[config.mk]
export PLATFORM = asap7
export DESIGN_NAME = mem_requester
export DESIGN_NICKNAME = d
export VERILOG_FILES = /design/src/rtl/mem_req_pkg.sv /design/src/rtl/mem_req_timeout.sv /design/src/rtl/mem_requester.sv
export SDC_FILE = /design/constraint.sdc
export NUM_CORES = 1
export LEC_CHECK = 0
export ABC_AREA = 1
export BUFFER_PORTS_ARGS = -buffer_cell BUFx4_ASAP7_75t_R
export CORE_AREA = 1 1 13 13.2
export CORNER = TC
export DETAILED_ROUTE_END_ITERATION = 6
export DIE_AREA = 0 0 14 14.2
export PLACE_DENSITY = 0.66
export SKIP_CTS_REPAIR_TIMING = 1
export SYNTH_ARGS = -nofsm -noshare
export SYNTH_HDL_FRONTEND = slang
export SYNTH_SLANG_ARGS = --single-unit
[constraint.sdc]
# times in ps, capacitances in fF
create_clock -name clk -period 489 [get_ports clk]
set_clock_uncertainty 20 [all_clocks]
set_input_delay 48.9 -clock clk [delete_from_list [all_inputs] [get_ports clk]]
set_output_delay 48.9 -clock clk [all_outputs]
set_load 3 [all_outputs]
[src/rtl/mem_req_pkg.sv]
// Shared types and default constants for the memory requester.
// The wait-counter helper is only used when MEM_REQ_TIMEOUT_EN is defined.
package mem_req_pkg;

    localparam int unsigned DEF_ADDR_LENGTH = 10;
    localparam int unsigned DEF_BLOCK_SIZE  = 32;
    localparam int unsigned DEF_TIMEOUT     = 255;

    typedef enum logic [1:0] {
        IDLE  = 2'd0,
        WRITE = 2'd1,
        READ  = 2'd2,
        DRAIN = 2'd3
    } state_e;

    // Counter only needs to reach max_count-1, so at least one bit.
    function automatic int unsigned cnt_width(input int unsigned max_count);
        return (max_count < 2) ? 1 : $clog2(max_count);
    endfunction

endpackage

[src/rtl/mem_req_timeout.sv]
// Saturating READ wait counter; expired marks the TIMEOUT-th cycle spent waiting.
// Compiled only when MEM_REQ_TIMEOUT_EN is defined.
`ifdef MEM_REQ_TIMEOUT_EN
module mem_req_timeout
    import mem_req_pkg::*;
#(
    parameter int unsigned TIMEOUT = DEF_TIMEOUT
) (
    input  logic clk,
    input  logic reset,
    input  logic clear,
    input  logic enable,
    output logic expired
);

    localparam int unsigned W = cnt_width(TIMEOUT);
    localparam logic [W-1:0] LAST = W'(TIMEOUT - 1);

    logic [W-1:0] count_q;
    logic [W-1:0] count_d;

    always_comb begin
        count_d = count_q;
        if (clear) begin
            count_d = '0;
        end else if (enable && (count_q != LAST)) begin
            count_d = count_q + 1'b1;
        end
    end

    always_ff @(posedge clk) begin
        if (reset) begin
            count_q <= '0;
        end else begin
            count_q <= count_d;
        end
    end

    assign expired = (count_q == LAST);

endmodule
`endif

[src/rtl/mem_requester.sv]
// Initiator for the main-memory enable/fetch-complete protocol, one request at a time.
// Define MEM_REQ_TIMEOUT_EN to bound the wait for fetch-complete to TIMEOUT cycles.
module mem_requester
    import mem_req_pkg::*;
#(
    parameter int unsigned ADDR_LENGTH = DEF_ADDR_LENGTH,
    parameter int unsigned BLOCK_SIZE  = DEF_BLOCK_SIZE,
    parameter int unsigned TIMEOUT     = DEF_TIMEOUT
) (
    input  logic                   clk,
    input  logic                   reset,
    input  logic                   req_valid,
    output logic                   req_ready,
    input  logic                   req_write,
    input  logic [ADDR_LENGTH-1:0] req_addr,
    input  logic [BLOCK_SIZE-1:0]  req_wdata,
    output logic                   resp_valid,
    output logic [BLOCK_SIZE-1:0]  resp_rdata,
    output logic                   resp_err,
    output logic                   mem_enable,
    output logic                   mem_write,
    output logic [ADDR_LENGTH-1:0] mem_addr,
    output logic [BLOCK_SIZE-1:0]  mem_data_in,
    input  logic [BLOCK_SIZE-1:0]  mem_data_out,
    input  logic                   mem_fetch_complete
);

    // state | meaning
    // IDLE  | ready for a request
    // WRITE | write strobe on the memory for one cycle
    // READ  | enable held until fetch-complete (or timeout)
    // DRAIN | wait for a stale fetch-complete to clear

    state_e                 state_q,       state_d;
    logic                   req_ready_q,   req_ready_d;
    logic                   resp_valid_q,  resp_valid_d;
    logic [BLOCK_SIZE-1:0]  resp_rdata_q,  resp_rdata_d;
    logic                   resp_err_q,    resp_err_d;
    logic                   mem_enable_q,  mem_enable_d;
    logic                   mem_write_q,   mem_write_d;
    logic [ADDR_LENGTH-1:0] mem_addr_q,    mem_addr_d;
    logic [BLOCK_SIZE-1:0]  mem_data_in_q, mem_data_in_d;

    logic accept;
    logic in_read;
    logic timed_out;

    assign accept  = req_valid && req_ready_q;
    assign in_read = (state_q == READ);

`ifdef MEM_REQ_TIMEOUT_EN
    mem_req_timeout #(
        .TIMEOUT (TIMEOUT)
    ) u_timeout (
        .clk     (clk),
        .reset   (reset),
        .clear   (accept),
        .enable  (in_read),
        .expired (timed_out)
    );
`else
    assign timed_out = 1'b0;
`endif

    always_comb begin
        state_d       = state_q;
        req_ready_d   = 1'b0;
        resp_valid_d  = 1'b0;
        resp_err_d    = 1'b0;
        resp_rdata_d  = resp_rdata_q;
        mem_enable_d  = 1'b0;
        mem_write_d   = 1'b0;
        mem_addr_d    = mem_addr_q;
        mem_data_in_d = mem_data_in_q;

        case (state_q)
            IDLE: begin
                if (accept) begin
                    mem_addr_d    = req_addr;
                    mem_data_in_d = req_wdata;
                    if (req_write) begin
                        state_d     = WRITE;
                        mem_write_d = 1'b1;
                    end else begin
                        state_d      = READ;
                        mem_enable_d = 1'b1;
                    end
                end else begin
                    req_ready_d = 1'b1;
                end
            end
            WRITE: begin
                state_d      = IDLE;
                req_ready_d  = 1'b1;
                resp_valid_d = 1'b1;
            end
            READ: begin
                // Completion takes priority over a timeout on the same edge.
                if (mem_fetch_complete) begin
                    state_d      = DRAIN;
                    resp_valid_d = 1'b1;
                    resp_rdata_d = mem_data_out;
                end else if (timed_out) begin
                    state_d      = DRAIN;
                    resp_valid_d = 1'b1;
                    resp_err_d   = 1'b1;
                end else begin
                    mem_enable_d = 1'b1;
                end
            end
            DRAIN: begin
                if (!mem_fetch_complete) begin
                    state_d     = IDLE;
                    req_ready_d = 1'b1;
                end
            end
            default: begin
                state_d = DRAIN;
            end
        endcase
    end

    always_ff @(posedge clk) begin
        if (reset) begin
            state_q       <= DRAIN;
            req_ready_q   <= 1'b0;
            resp_valid_q  <= 1'b0;
            resp_rdata_q  <= '0;
            resp_err_q    <= 1'b0;
            mem_enable_q  <= 1'b0;
            mem_write_q   <= 1'b0;
            mem_addr_q    <= '0;
            mem_data_in_q <= '0;
        end else begin
            state_q       <= state_d;
            req_ready_q   <= req_ready_d;
            resp_valid_q  <= resp_valid_d;
            resp_rdata_q  <= resp_rdata_d;
            resp_err_q    <= resp_err_d;
            mem_enable_q  <= mem_enable_d;
            mem_write_q   <= mem_write_d;
            mem_addr_q    <= mem_addr_d;
            mem_data_in_q <= mem_data_in_d;
        end
    end

    assign req_ready   = req_ready_q;
    assign resp_valid  = resp_valid_q;
    assign resp_rdata  = resp_rdata_q;
    assign resp_err    = resp_err_q;
    assign mem_enable  = mem_enable_q;
    assign mem_write   = mem_write_q;
    assign mem_addr    = mem_addr_q;
    assign mem_data_in = mem_data_in_q;

    timeout_param_ok: assert property (@(posedge clk) TIMEOUT >= 1);

    enable_write_exclusive: assert property (@(posedge clk) disable iff (reset)
        !(mem_enable_q && mem_write_q));

    // A completion flag while idle or writing means the memory broke protocol.
    no_stray_completion: assert property (@(posedge clk) disable iff (reset)
        ((state_q == IDLE) || (state_q == WRITE)) |-> !mem_fetch_complete);

endmodule

After elaboration in Yosys (flattened, before gate mapping). Cells that the tools add are included.

Eq/ne operators: 6. Mux-type cells: 14. Bitwise operators: 2. Reductions and logical operators: 6.

Operator list (number): $mux 2 (4); $pmux 2 s4 (1); $mux 1 (6); $ne 2x2->1 const B (3); $eq 2x2->1 const B (2); $pmux 1 s2 (2); $reduce_and 2->1 (2); $pmux 1 s3 (1); $reduce_and 3->1 (1); $reduce_or 3->1 (1); $eq 2x1->1 const B (1); $logic_not 2->1 (1); $not 1->1 (2); $logic_and 1x1->1 (1).

Output and inout port bits: 79. Register bits after elaboration: 80. Input port bits: 79. Logic and storage cells: 36.

Depth between registers and ports, before layout. Gate-level depths: netlist of run 1.

Depth in word-level cells: 3. Gate-level depth with buffers: 8. Gate-level depth less buffers: 5.

Worst setup path after synthesis of run 1. Ideal clock, no wire load.

Path kind: reg2reg. Start point: register state_q[1]. End point: register resp_rdata_q[0], in the netlist resp_rdata[0]. Setup time: 21.0 ps. Buffers on the path: 3. Arrival time: 180.5 ps. Stages on the path, launching flop included: 9. Required time: 448.0 ps. Setup slack: 267.6 ps. Period minus slack after synthesis: 221.4 ps. Path through: DFFHQNx1 > BUFx6f > INVx5 > NAND2x2 > NOR2x2 > BUFx12f > BUFx12f > OAI21x1 > AOI21x1.

Longest elaborated chain between the ends: 2.

RTL lines: from (decl) (line mem_requester.sv:34) `state_e state_q, state_d;`; from (signal assigned) (line mem_requester.sv:135) `state_q <= state_d;`; $eq 2x2->1 (line mem_requester.sv:76) `case (state_q)`; $reduce_and 2->1 (no source line); to (signal assigned) (line mem_requester.sv:138) `resp_rdata_q <= resp_rdata_d;`; to (decl) (line mem_requester.sv:37) `logic [BLOCK_SIZE-1:0] resp_rdata_q, resp_rdata_d;`.

Every way passes these cells. A chain may end at the register's enable or synchronous reset.

Worst setup path in the final report of run 1.
Start point: register state_q[0]. End point: register resp_rdata_q[0], in the netlist resp_rdata[0].

Same word-level chain as after synthesis.

==> results of run 1 <==
## routing by layer
layer | GRT usage (%) | vias up
M1 | - | 1845
M2 | 14.5 | 2146
M3 | 15.0 | 250
M4 | 3.13 | 118
M5 | 4.54 | 0
M6 | 0 | 0
M7 | 0 | -
## worst max-delay path, delay by kind of cell (launching register included)
family | cells | cell delay [ps]
buffers and inverters | 2 | 93
and+or+nand+nor | 1 | 66
DFF | 1 | 91
AOI/OAI and AO/OA | 2 | 40
## worst max path at each step
stage | endpoint | cells after the start | start
global route | resp_rdata[4]$_SDFFE_PP0P_ | 5 | state_q[0]$_SDFFE_PP1P_
finish | resp_rdata[0]$_SDFFE_PP0P_ | 5 | state_q[0]$_SDFFE_PP1P_
global placement | resp_rdata[30]$_SDFFE_PP0P_ | 5 | state_q[0]$_SDFFE_PP1P_
floorplan | resp_rdata[0]$_SDFFE_PP0P_ | 8 | state_q[1]$_SDFFE_PP1P_
CTS | resp_rdata[0]$_SDFFE_PP0P_ | 5 | state_q[0]$_SDFFE_PP1P_
detailed placement | resp_rdata[0]$_SDFFE_PP0P_ | 5 | state_q[0]$_SDFFE_PP1P_
## where the power goes
| group | total (uW) | internal, uW | switching (uW) |
|---|---|---|---|
| Clock | 137 | 68.8 | 68.4 |
| Sequential | 214 | 208 | 5.84 |
| Combinational | 107 | 47.7 | 59.0 |
## flip-flops by register name (all words and copies together), names as in the netlist
| name | flops |
|---|---|
| mem_data_in | 32 |
| resp_rdata | 32 |
| mem_addr | 10 |
| state_q | 2 |
| mem_enable | 1 |
| mem_write | 1 |
| req_ready | 1 |
| resp_valid | 1 |
## stage by stage
step	power (uW)	utilization, %	worst slack [ps]
after floorplan	292	-	268
after global placement	323	50.9	162
after detailed placement	324	50.9	154
after CTS	455	52.3	154
after global routing	473	54.7	139
final	458	54.7	155
## cells by family after synthesis
kind of cell | after synthesis | synth area share, %
other | 1 | 0.0774
DFF | 80 | 41.3
buffers and inverters | 191 | 18.8
and+or+nand+nor | 60 | 10.1
AOI/OAI and AO/OA | 155 | 29.7
## Yosys cell counts
master,instances
OAI21x1,35
NAND2x2,2
OR3x1,43
BUFx3,2
AND2x2,1
BUFx12f,3
NOR2x2,1
AO21x1,43
BUFx2,24
NAND2x1,4
NAND3x1,2
BUFx6f,3
NOR3x1,2
OA21x2,1
TIELOx1,1
BUFx4f,2
AOI21x1,76
DFFHQNx1,80
AND4x1,1
INVx5,1
INVx1,136
INVx2,20
NOR2x1,4
## area by class of cell
| class | count | area [um^2] | area share, % |
|---|---|---|---|
| clock inverters | 3 | 0.248 | 0.320 |
| flip-flops and latches | 80 | 23.3 | 30.1 |
| repair buffers | 208 | 19.9 | 25.7 |
| tie cells | 1 | 0.0437 | 0.0564 |
| multi-input cells | 215 | 22.5 | 29.1 |
| well taps | 88 | 2.57 | 3.31 |
| clock buffers | 13 | 1.71 | 2.20 |
| inverters | 157 | 7.23 | 9.32 |
==> out/metrics.csv, run 1 <==
metric;value;unit
Crit path arrival time;364;ps
H-tree depth;3;
Netlist Area Pre-Place;56.5;um^2
worst-path fanout max;40;
most common library cell in the layout ignoring fill and taps;BUFx4;
Synth cell types;23;
Worst Max-Slew Pin Slew;228;ps
Worst-Skew Late Latency;64;ps
global-route wire length before repair;1920;um
worst hold start;req_addr[5];
sequential share of the synthesized area;41.3;%
Syn Area/Cell;0.116;um^2
Yosys top cell by area;DFFHQNx1;
fin crit share;68.3;%
M2 wire length;415;um
Synth area leaders;DFFHQNx1 41%, AOI21x1 16%, INVx1 11%, OAI21x1 7.2%, AO21x1 6.7%;
routed wire length;1220;um
die width;14;um
CP endpoint kind;flip-flop;
hold path endpoint;mem_addr[5]$_SDFFE_PP0P_;
core region area;142;um^2
ANT nets after route;0;
final setup TNS;0;ps
Mapped Nets;566;
number of synthesized register bits;80;
Worst Path Required;519;ps
DP Area;72.2;um^2
CTS sink count;80;
min Tclk post-route;334;ps
slowest cell delay on critical path;91;ps
outcome;finished, final reports clean;
Synth Warn #;1;
Die Y-Extent;14.2;um
post-detailed-route wirelength per cell;1.59;um
Min-Delay Path Depth;4;
WS Path Type;reg2reg;
Reg2Reg Depth;5;
Slew Limit Headroom;28.9;%
reg2reg start;state_q[0]$_SDFFE_PP1P_;
uppermost layer routed;M5;
num rows;44;
Initial DRC Count;61;
Max Buffers Root-to-Sink;2;
M3 WL;599;um
pwr dens;5900;nW/um^2
GRT Util Overall;7.55;%
clock-pin slew of the registers on the worst-case setup and hold paths;26;ps
post-DP HPWL;895;um
ant diodes;0;
Starting Density;39.9;%
area fraction of the dominant cell type after synthesis;41.3;%
# fillers;773;
Buffers on Ports;156;
CP max stage cell;DFFHQNx1;
area grow syn2layout;37.3;%
DR pass1 iterations;3;
startpoint type of the worst setup path;flip-flop;
drt drc;0;
Final Hold Fails;0;
WHS;2.27;ps
fmax;2.99;GHz
Hold WC Path Type;in2reg;
vias in the first global route;4316;
routed wl M4;103;um
Num CTS Buffers;9;
most frequent cells in the layout;165 x BUFx4, 135 x INVx1, 80 x DFFHQNx1;
RR Endpoint;resp_rdata[0]$_SDFFE_PP0P_;
GRT overflow;0;
Final Cell Area;77.6;um^2
RSZ-0062 raised after global routing;no;
fin cells;765;
CTS tree;done;
CP cell instances;INVx2 -> NOR2x2 -> BUFx6f -> OAI21x1 -> AOI21x1;
Ports;158;
routed via count;4359;
routed vias/inst;5.70;
final setup fails;0;
R2R setup slack;155;ps
largest net degree at the start of global routing;47;
share of layout cells above drive strength 1;37.1;%
global placer's final weighted congestion;0.533;
Pleak;0.0769;uW
synthesized instance count;487;
cell total after placement;702;
MaxCap Viol Count;0;
Die ar.;199;um^2
pins over their slew limit;0;
nets@finish;751;
VDD IR-drop max;0.00161;V
Root Buffer;BUFx4;
No activity file was read; power rests on OpenSTA's default activity.
==> run 2: changes to the inputs <==
==> constraint.sdc (replaced) <==
# times in ps, capacitances in fF
create_clock -name clk -period 316 [get_ports clk]
set_clock_uncertainty 20 [all_clocks]
set_input_delay 31.6 -clock clk [delete_from_list [all_inputs] [get_ports clk]]
set_output_delay 31.6 -clock clk [all_outputs]
set_load 3 [all_outputs]
==> out/metrics.csv, run 2 (same netlist as run 1, synthesis figures left out) <==
metric;value;unit;change
final setup TNS;0;ps;unchanged
CP endpoint kind;flip-flop;;unchanged
Min-Delay Path Depth;5;;was 4
final setup fails;0;;unchanged
RSZ-0062 raised after global routing;no;;unchanged
ANT nets after route;0;;unchanged
DP Area;72.6;um^2;was 72.2 um^2
MaxCap Viol Count;0;;unchanged
num rows;44;;unchanged
VDD IR-drop max;0.00309;V;was 0.00161 V
share of layout cells above drive strength 1;43.2;%;was 37.1%
area grow syn2layout;47.2;%;was 37.3%
Reg2Reg Depth;6;;was 5
Slew Limit Headroom;53.0;%;was 28.9%
worst-path fanout max;65;;was 40
fin crit share;96.2;%;was 68.3%
Worst Max-Slew Pin Slew;150;ps;was 228 ps
ant diodes;0;;unchanged
Die ar.;199;um^2;unchanged
fmax;3.29;GHz;was 2.99 GHz
WS Path Type;reg2reg;;unchanged
Place WS;39.8;ps;was 154 ps
Setup WS post-layout;12.0;ps;was 155 ps
reg2reg start;state_q[0]$_SDFFE_PP1P_;;unchanged
clock-pin slew of the registers on the worst-case setup and hold paths;24;ps;was 26 ps
fin cells;838;;was 765
drt drc;0;;unchanged
Crit path arrival time;335;ps;was 364 ps
Root Buffer;BUFx4;;unchanged
GRT Util Overall;7.45;%;was 7.55%
routed vias/inst;5.68;;was 5.70
routed wire length;1290;um;was 1220 um
RR Endpoint;resp_rdata[3]$_SDFFE_PP0P_;;was resp_rdata[0]$_SDFFE_PP0P_
Worst Path Required;347;ps;was 519 ps
Starting Density;39.9;%;unchanged
Worst-Skew Late Latency;63;ps;was 64 ps
min Tclk post-route;304;ps;was 334 ps
most frequent cells in the layout;165 x BUFx4, 135 x INVx1, 120 x BUFx2;;was 165 x BUFx4, 135 x INVx1, 80 x DFFHQNx1
cell total after placement;704;;was 702
R2R setup slack;12;ps;was 155 ps
Initial DRC Count;49;;was 61
DR pass1 iterations;2;;was 3
Hold WC Path Type;in2reg;;unchanged
CTS tree;done;;unchanged
pins over their slew limit;0;;unchanged
global placer's final weighted congestion;0.537;;was 0.533
Design Power;727;uW;was 458 uW
CP Launch Point;state_q[0]$_SDFFE_PP1P_;;unchanged
core region area;142;um^2;unchanged
Ports;158;;unchanged
Final Cell Area;83.2;um^2;was 77.6 um^2
vias in the first global route;4253;;was 4316
H-tree depth;3;;unchanged
outcome;finished, final reports clean;;unchanged
Max Buffers Root-to-Sink;2;;unchanged
routed via count;4762;;was 4359
most common library cell in the layout ignoring fill and taps;BUFx4;;unchanged
global-route wire length before repair;1900;um;was 1920 um
die width;14;um;unchanged
post-DP HPWL;914;um;was 895 um
post-detailed-route wirelength per cell;1.54;um;was 1.59 um
Pleak;0.0828;uW;was 0.0769 uW
crit path capture;resp_rdata[3]$_SDFFE_PP0P_;;was resp_rdata[0]$_SDFFE_PP0P_
Buffers on Ports;156;;unchanged
CTS sink count;80;;unchanged
GRT overflow;0;;unchanged
pwr dens;8740;nW/um^2;was 5900 nW/um^2
nets@finish;824;;was 751
Num CTS Buffers;9;;unchanged
Die Y-Extent;14.2;um;unchanged
Final Hold Fails;0;;unchanged
largest net degree at the start of global routing;66;;was 47
startpoint type of the worst setup path;flip-flop;;unchanged
[run 2: changes by cell type in the layout (fill, tap and decap cells not counted)]
cell,change
BUFx2,+71
BUFx10,+4
BUFx6f,+2
INVx3,-2
BUFx24,-1
BUFx3,-1
BUFx4f,+1
INVx5,-1
[run 2: power by group]
part,switching (uW),internal (uW),leakage [uW]
Combinational,95.4,86.2,0.0626
Sequential,9.27,322,0.0177
Clock,98.2,116,0.00258
Total,203,524,0.0828
[run 2: area by class of cell]
class / instances / area [um^2]
multi-input cells: 215 / 22.5
flip-flops and latches: 80 / 23.3
clock buffers: 16 / 2.00
repair buffers: 281 / 25.5
fillers: 764 / 58.6
tie cells: 1 / 0.0437
well taps: 88 / 2.57
inverters: 157 / 7.23
[run 2: stage by stage]
stage / hold WS, ps / utilization [%]
global route: 0.398 / 58.7
detailed placement: 42.2 / 51.2
floorplan: 15.7 / -
finish: 3.71 / 58.7
CTS: -29.5 / 52.6
global placement: 41.8 / 51.2
[run 2: worst max-delay path, stage by stage, from the launching register on]
cell      delay (ps)
DFFHQNx1          92
INVx2             32
NOR2x2            16
BUFx10            37
OAI21x1           24
AOI21x1           16
BUFx2             23
[run 2: routing by layer]
metal | wire length (um) | vias to the layer above | track usage [%]
M4 | 101 | 115 | 2.55
M5 | 94 | 0 | 4.61
M2 | 441 | 2393 | 15.1
M3 | 654 | 263 | 14.4
M1 | - | 1991 | -
M6 | 0 | 0 | 0
M7 | 0 | - | 0
[run 2: how the worst min path moves through the flow]
stage                           startpoint                           to  slack [ps]
after floorplan                  req_write         mem_write$_SDFF_PP0_          16
after global placement    mem_data_out[23]  resp_rdata[23]$_SDFFE_PP0P_          42
after detailed placement  mem_data_out[29]  resp_rdata[29]$_SDFFE_PP0P_          42
after CTS                 mem_data_out[28]  resp_rdata[28]$_SDFFE_PP0P_         -30
after global routing          req_wdata[8]  mem_data_in[8]$_SDFFE_PP0P_         0.4
final                          req_addr[4]     mem_addr[4]$_SDFFE_PP0P_           4
==> run 3: changes to the inputs <==
--- a/config.mk
+++ b/config.mk
@@ -9,8 +9,10 @@
 export BUFFER_PORTS_ARGS = -buffer_cell BUFx4_ASAP7_75t_R
 export CORE_AREA = 1 1 13 13.2
 export CORNER = TC
+export CTS_BUF_LIST = BUFx16f_ASAP7_75t_R
 export DETAILED_ROUTE_END_ITERATION = 6
 export DIE_AREA = 0 0 14 14.2
+export GPL_ROUTABILITY_DRIVEN = 0
 export PLACE_DENSITY = 0.66
 export SKIP_CTS_REPAIR_TIMING = 1
 export SYNTH_ARGS = -nofsm -noshare
==> out/metrics.csv, run 3 (same netlist as run 1, synthesis figures left out) <==
metric;value;unit;change
Die ar.;199;um^2;unchanged
die width;14;um;unchanged
drt drc;0;;unchanged
most common library cell in the layout ignoring fill and taps;BUFx4;;unchanged
WS Path Type;reg2reg;;unchanged
outcome;finished, final reports clean;;unchanged
worst-path fanout max;43;;was 65
slowest cell delay on critical path;75;ps;was 92 ps
Hold WC Path Type;in2reg;;unchanged
Worst-Skew Late Latency;47;ps;was 63 ps
R2R setup slack;31;ps;was 12 ps
Num CTS Buffers;9;;unchanged
WP buf/inv;2;;was 3
post-DP HPWL;914;um;unchanged
min Tclk post-route;285;ps;was 304 ps
Final Hold Fails;0;;unchanged
nets@finish;739;;was 824
final setup TNS;0;ps;unchanged
CP endpoint kind;flip-flop;;unchanged
ant diodes;0;;unchanged
RSZ-0062 raised after global routing;no;;unchanged
M2 wire length;445;um;was 441 um
Crit path top cell by count;INVx2;;
fin cells;753;;was 838
routed wl M4;93;um;was 101 um
M3 WL;588;um;was 654 um
Max Buffers Root-to-Sink;2;;unchanged
cell total after placement;704;;unchanged
routed via count;4400;;was 4762
Ports;158;;unchanged
# fillers;784;;was 764
GRT Util Overall;7.44;%;was 7.45%
GRT overflow;0;;unchanged
Slew Limit Headroom;52.4;%;was 53.0%
num rows;44;;unchanged
MaxCap Viol Count;0;;unchanged
ANT nets after route;0;;unchanged
DR pass1 iterations;2;;unchanged
pins over their slew limit;0;;unchanged
fin crit share;90.2;%;was 96.2%
routed vias/inst;5.84;;was 5.68
Buffers on Ports;156;;unchanged
Crit path max-delay family;buffers and inverters;;was flip-flops
final setup fails;0;;unchanged
CP cell instances;INVx2 -> NAND2x2 -> INVx2 -> AO21x1 -> AOI21x1;;was INVx2 -> NOR2x2 -> BUFx10 -> OAI21x1 -> AOI21x1 -> BUFx2
Crit path arrival time;291;ps;was 335 ps
area grow syn2layout;38.5;%;was 47.2%
clock-pin slew of the registers on the worst-case setup and hold paths;11;ps;was 24 ps
CTS sink count;80;;unchanged
Worst Max-Slew Pin Slew;152;ps;was 150 ps
Pleak;0.0791;uW;was 0.0828 uW
pwr dens;10500;nW/um^2;was 8740 nW/um^2
Root Buffer;BUFx16f;;was BUFx4
VDD IR-drop max;0.00311;V;was 0.00309 V
Die Y-Extent;14.2;um;unchanged
startpoint type of the worst setup path;flip-flop;;unchanged
Worst Path Required;322;ps;was 347 ps
H-tree depth;3;;unchanged
routed wire length;1230;um;was 1290 um
share of layout cells above drive strength 1;35.6;%;was 43.2%
vias in the first global route;4202;;was 4253
core region area;142;um^2;unchanged
global-route wire length before repair;1900;um;about the same
largest net degree at the start of global routing;66;;unchanged
CP max stage cell;INVx2;;was DFFHQNx1
Initial DRC Count;60;;was 49
Starting Density;39.9;%;unchanged
post-detailed-route wirelength per cell;1.63;um;was 1.54 um
CTS tree;done;;unchanged
most frequent cells in the layout;156 x BUFx4, 137 x INVx1, 80 x DFFHQNx1;;was 165 x BUFx4, 135 x INVx1, 120 x BUFx2
fmax;3.51;GHz;was 3.29 GHz
## run 3: final timing paths
kind                                       end                       start  cells past startpoint
setup / recovery  mem_data_in[12]$_SDFFE_PP0P_        req_ready$_SDFF_PP0_                      5
hold / removal     mem_data_in[8]$_SDFFE_PP0P_                req_wdata[8]                      4
setup reg to reg  mem_data_in[12]$_SDFFE_PP0P_        req_ready$_SDFF_PP0_                      5
hold reg to reg     resp_rdata[7]$_SDFFE_PP0P_  resp_rdata[7]$_SDFFE_PP0P_                      3
## run 3: worst reg2reg max path, stage delays in order, from the launching register on
cell and delay (ps):
DFFHQNx1 52, INVx2 13, NAND2x2 37, INVx2 76, AO21x1 53, AOI21x1 13
## run 3: cell type report
class                           count  area [um^2]  share of cell area (%)
Clock inverter                      7        0.379                   0.484
Clock buffer                        9         2.89                    3.69
Inverter                          157         7.23                    9.24
Sequential cell                    80         23.3                    29.8
Timing Repair Buffer              196         19.3                    24.6
Tap cell                           88         2.57                    3.28
Multi-Input combinational cell    215         22.5                    28.8
Tie cell                            1       0.0437                  0.0559
## run 3: metrics by stage
step	total power, uW	util (%)	instance area, um^2	setup slack, ps	hold WS [ps]
floorplan	452	-	56.5	94.6	15.7
global placement	500	51.2	72.6	41.8	41.8
detailed placement	502	51.2	72.6	39.8	42.2
CTS	820	53.5	75.9	35.2	-9.42
global route	845	55.2	78.3	17.8	4.20
finish	822	55.2	78.3	30.9	5.73
## run 3: where the power goes
group,leakage (uW),switching (uW),internal [uW]
Combinational,0.0565,90.9,72.4
Clock,0.00491,122,200
Sequential,0.0177,9.23,328
Total,0.0791,222,600
## run 3: per-layer routing
layer,global-route usage [%],part of all wire [%],up-vias
M3,14.1,48,262
M1,-,-,1821
M2,15.4,36,2200
M5,4.54,8.0,0
M7,0,0,-
M6,0,0,0
M4,2.55,7.6,117
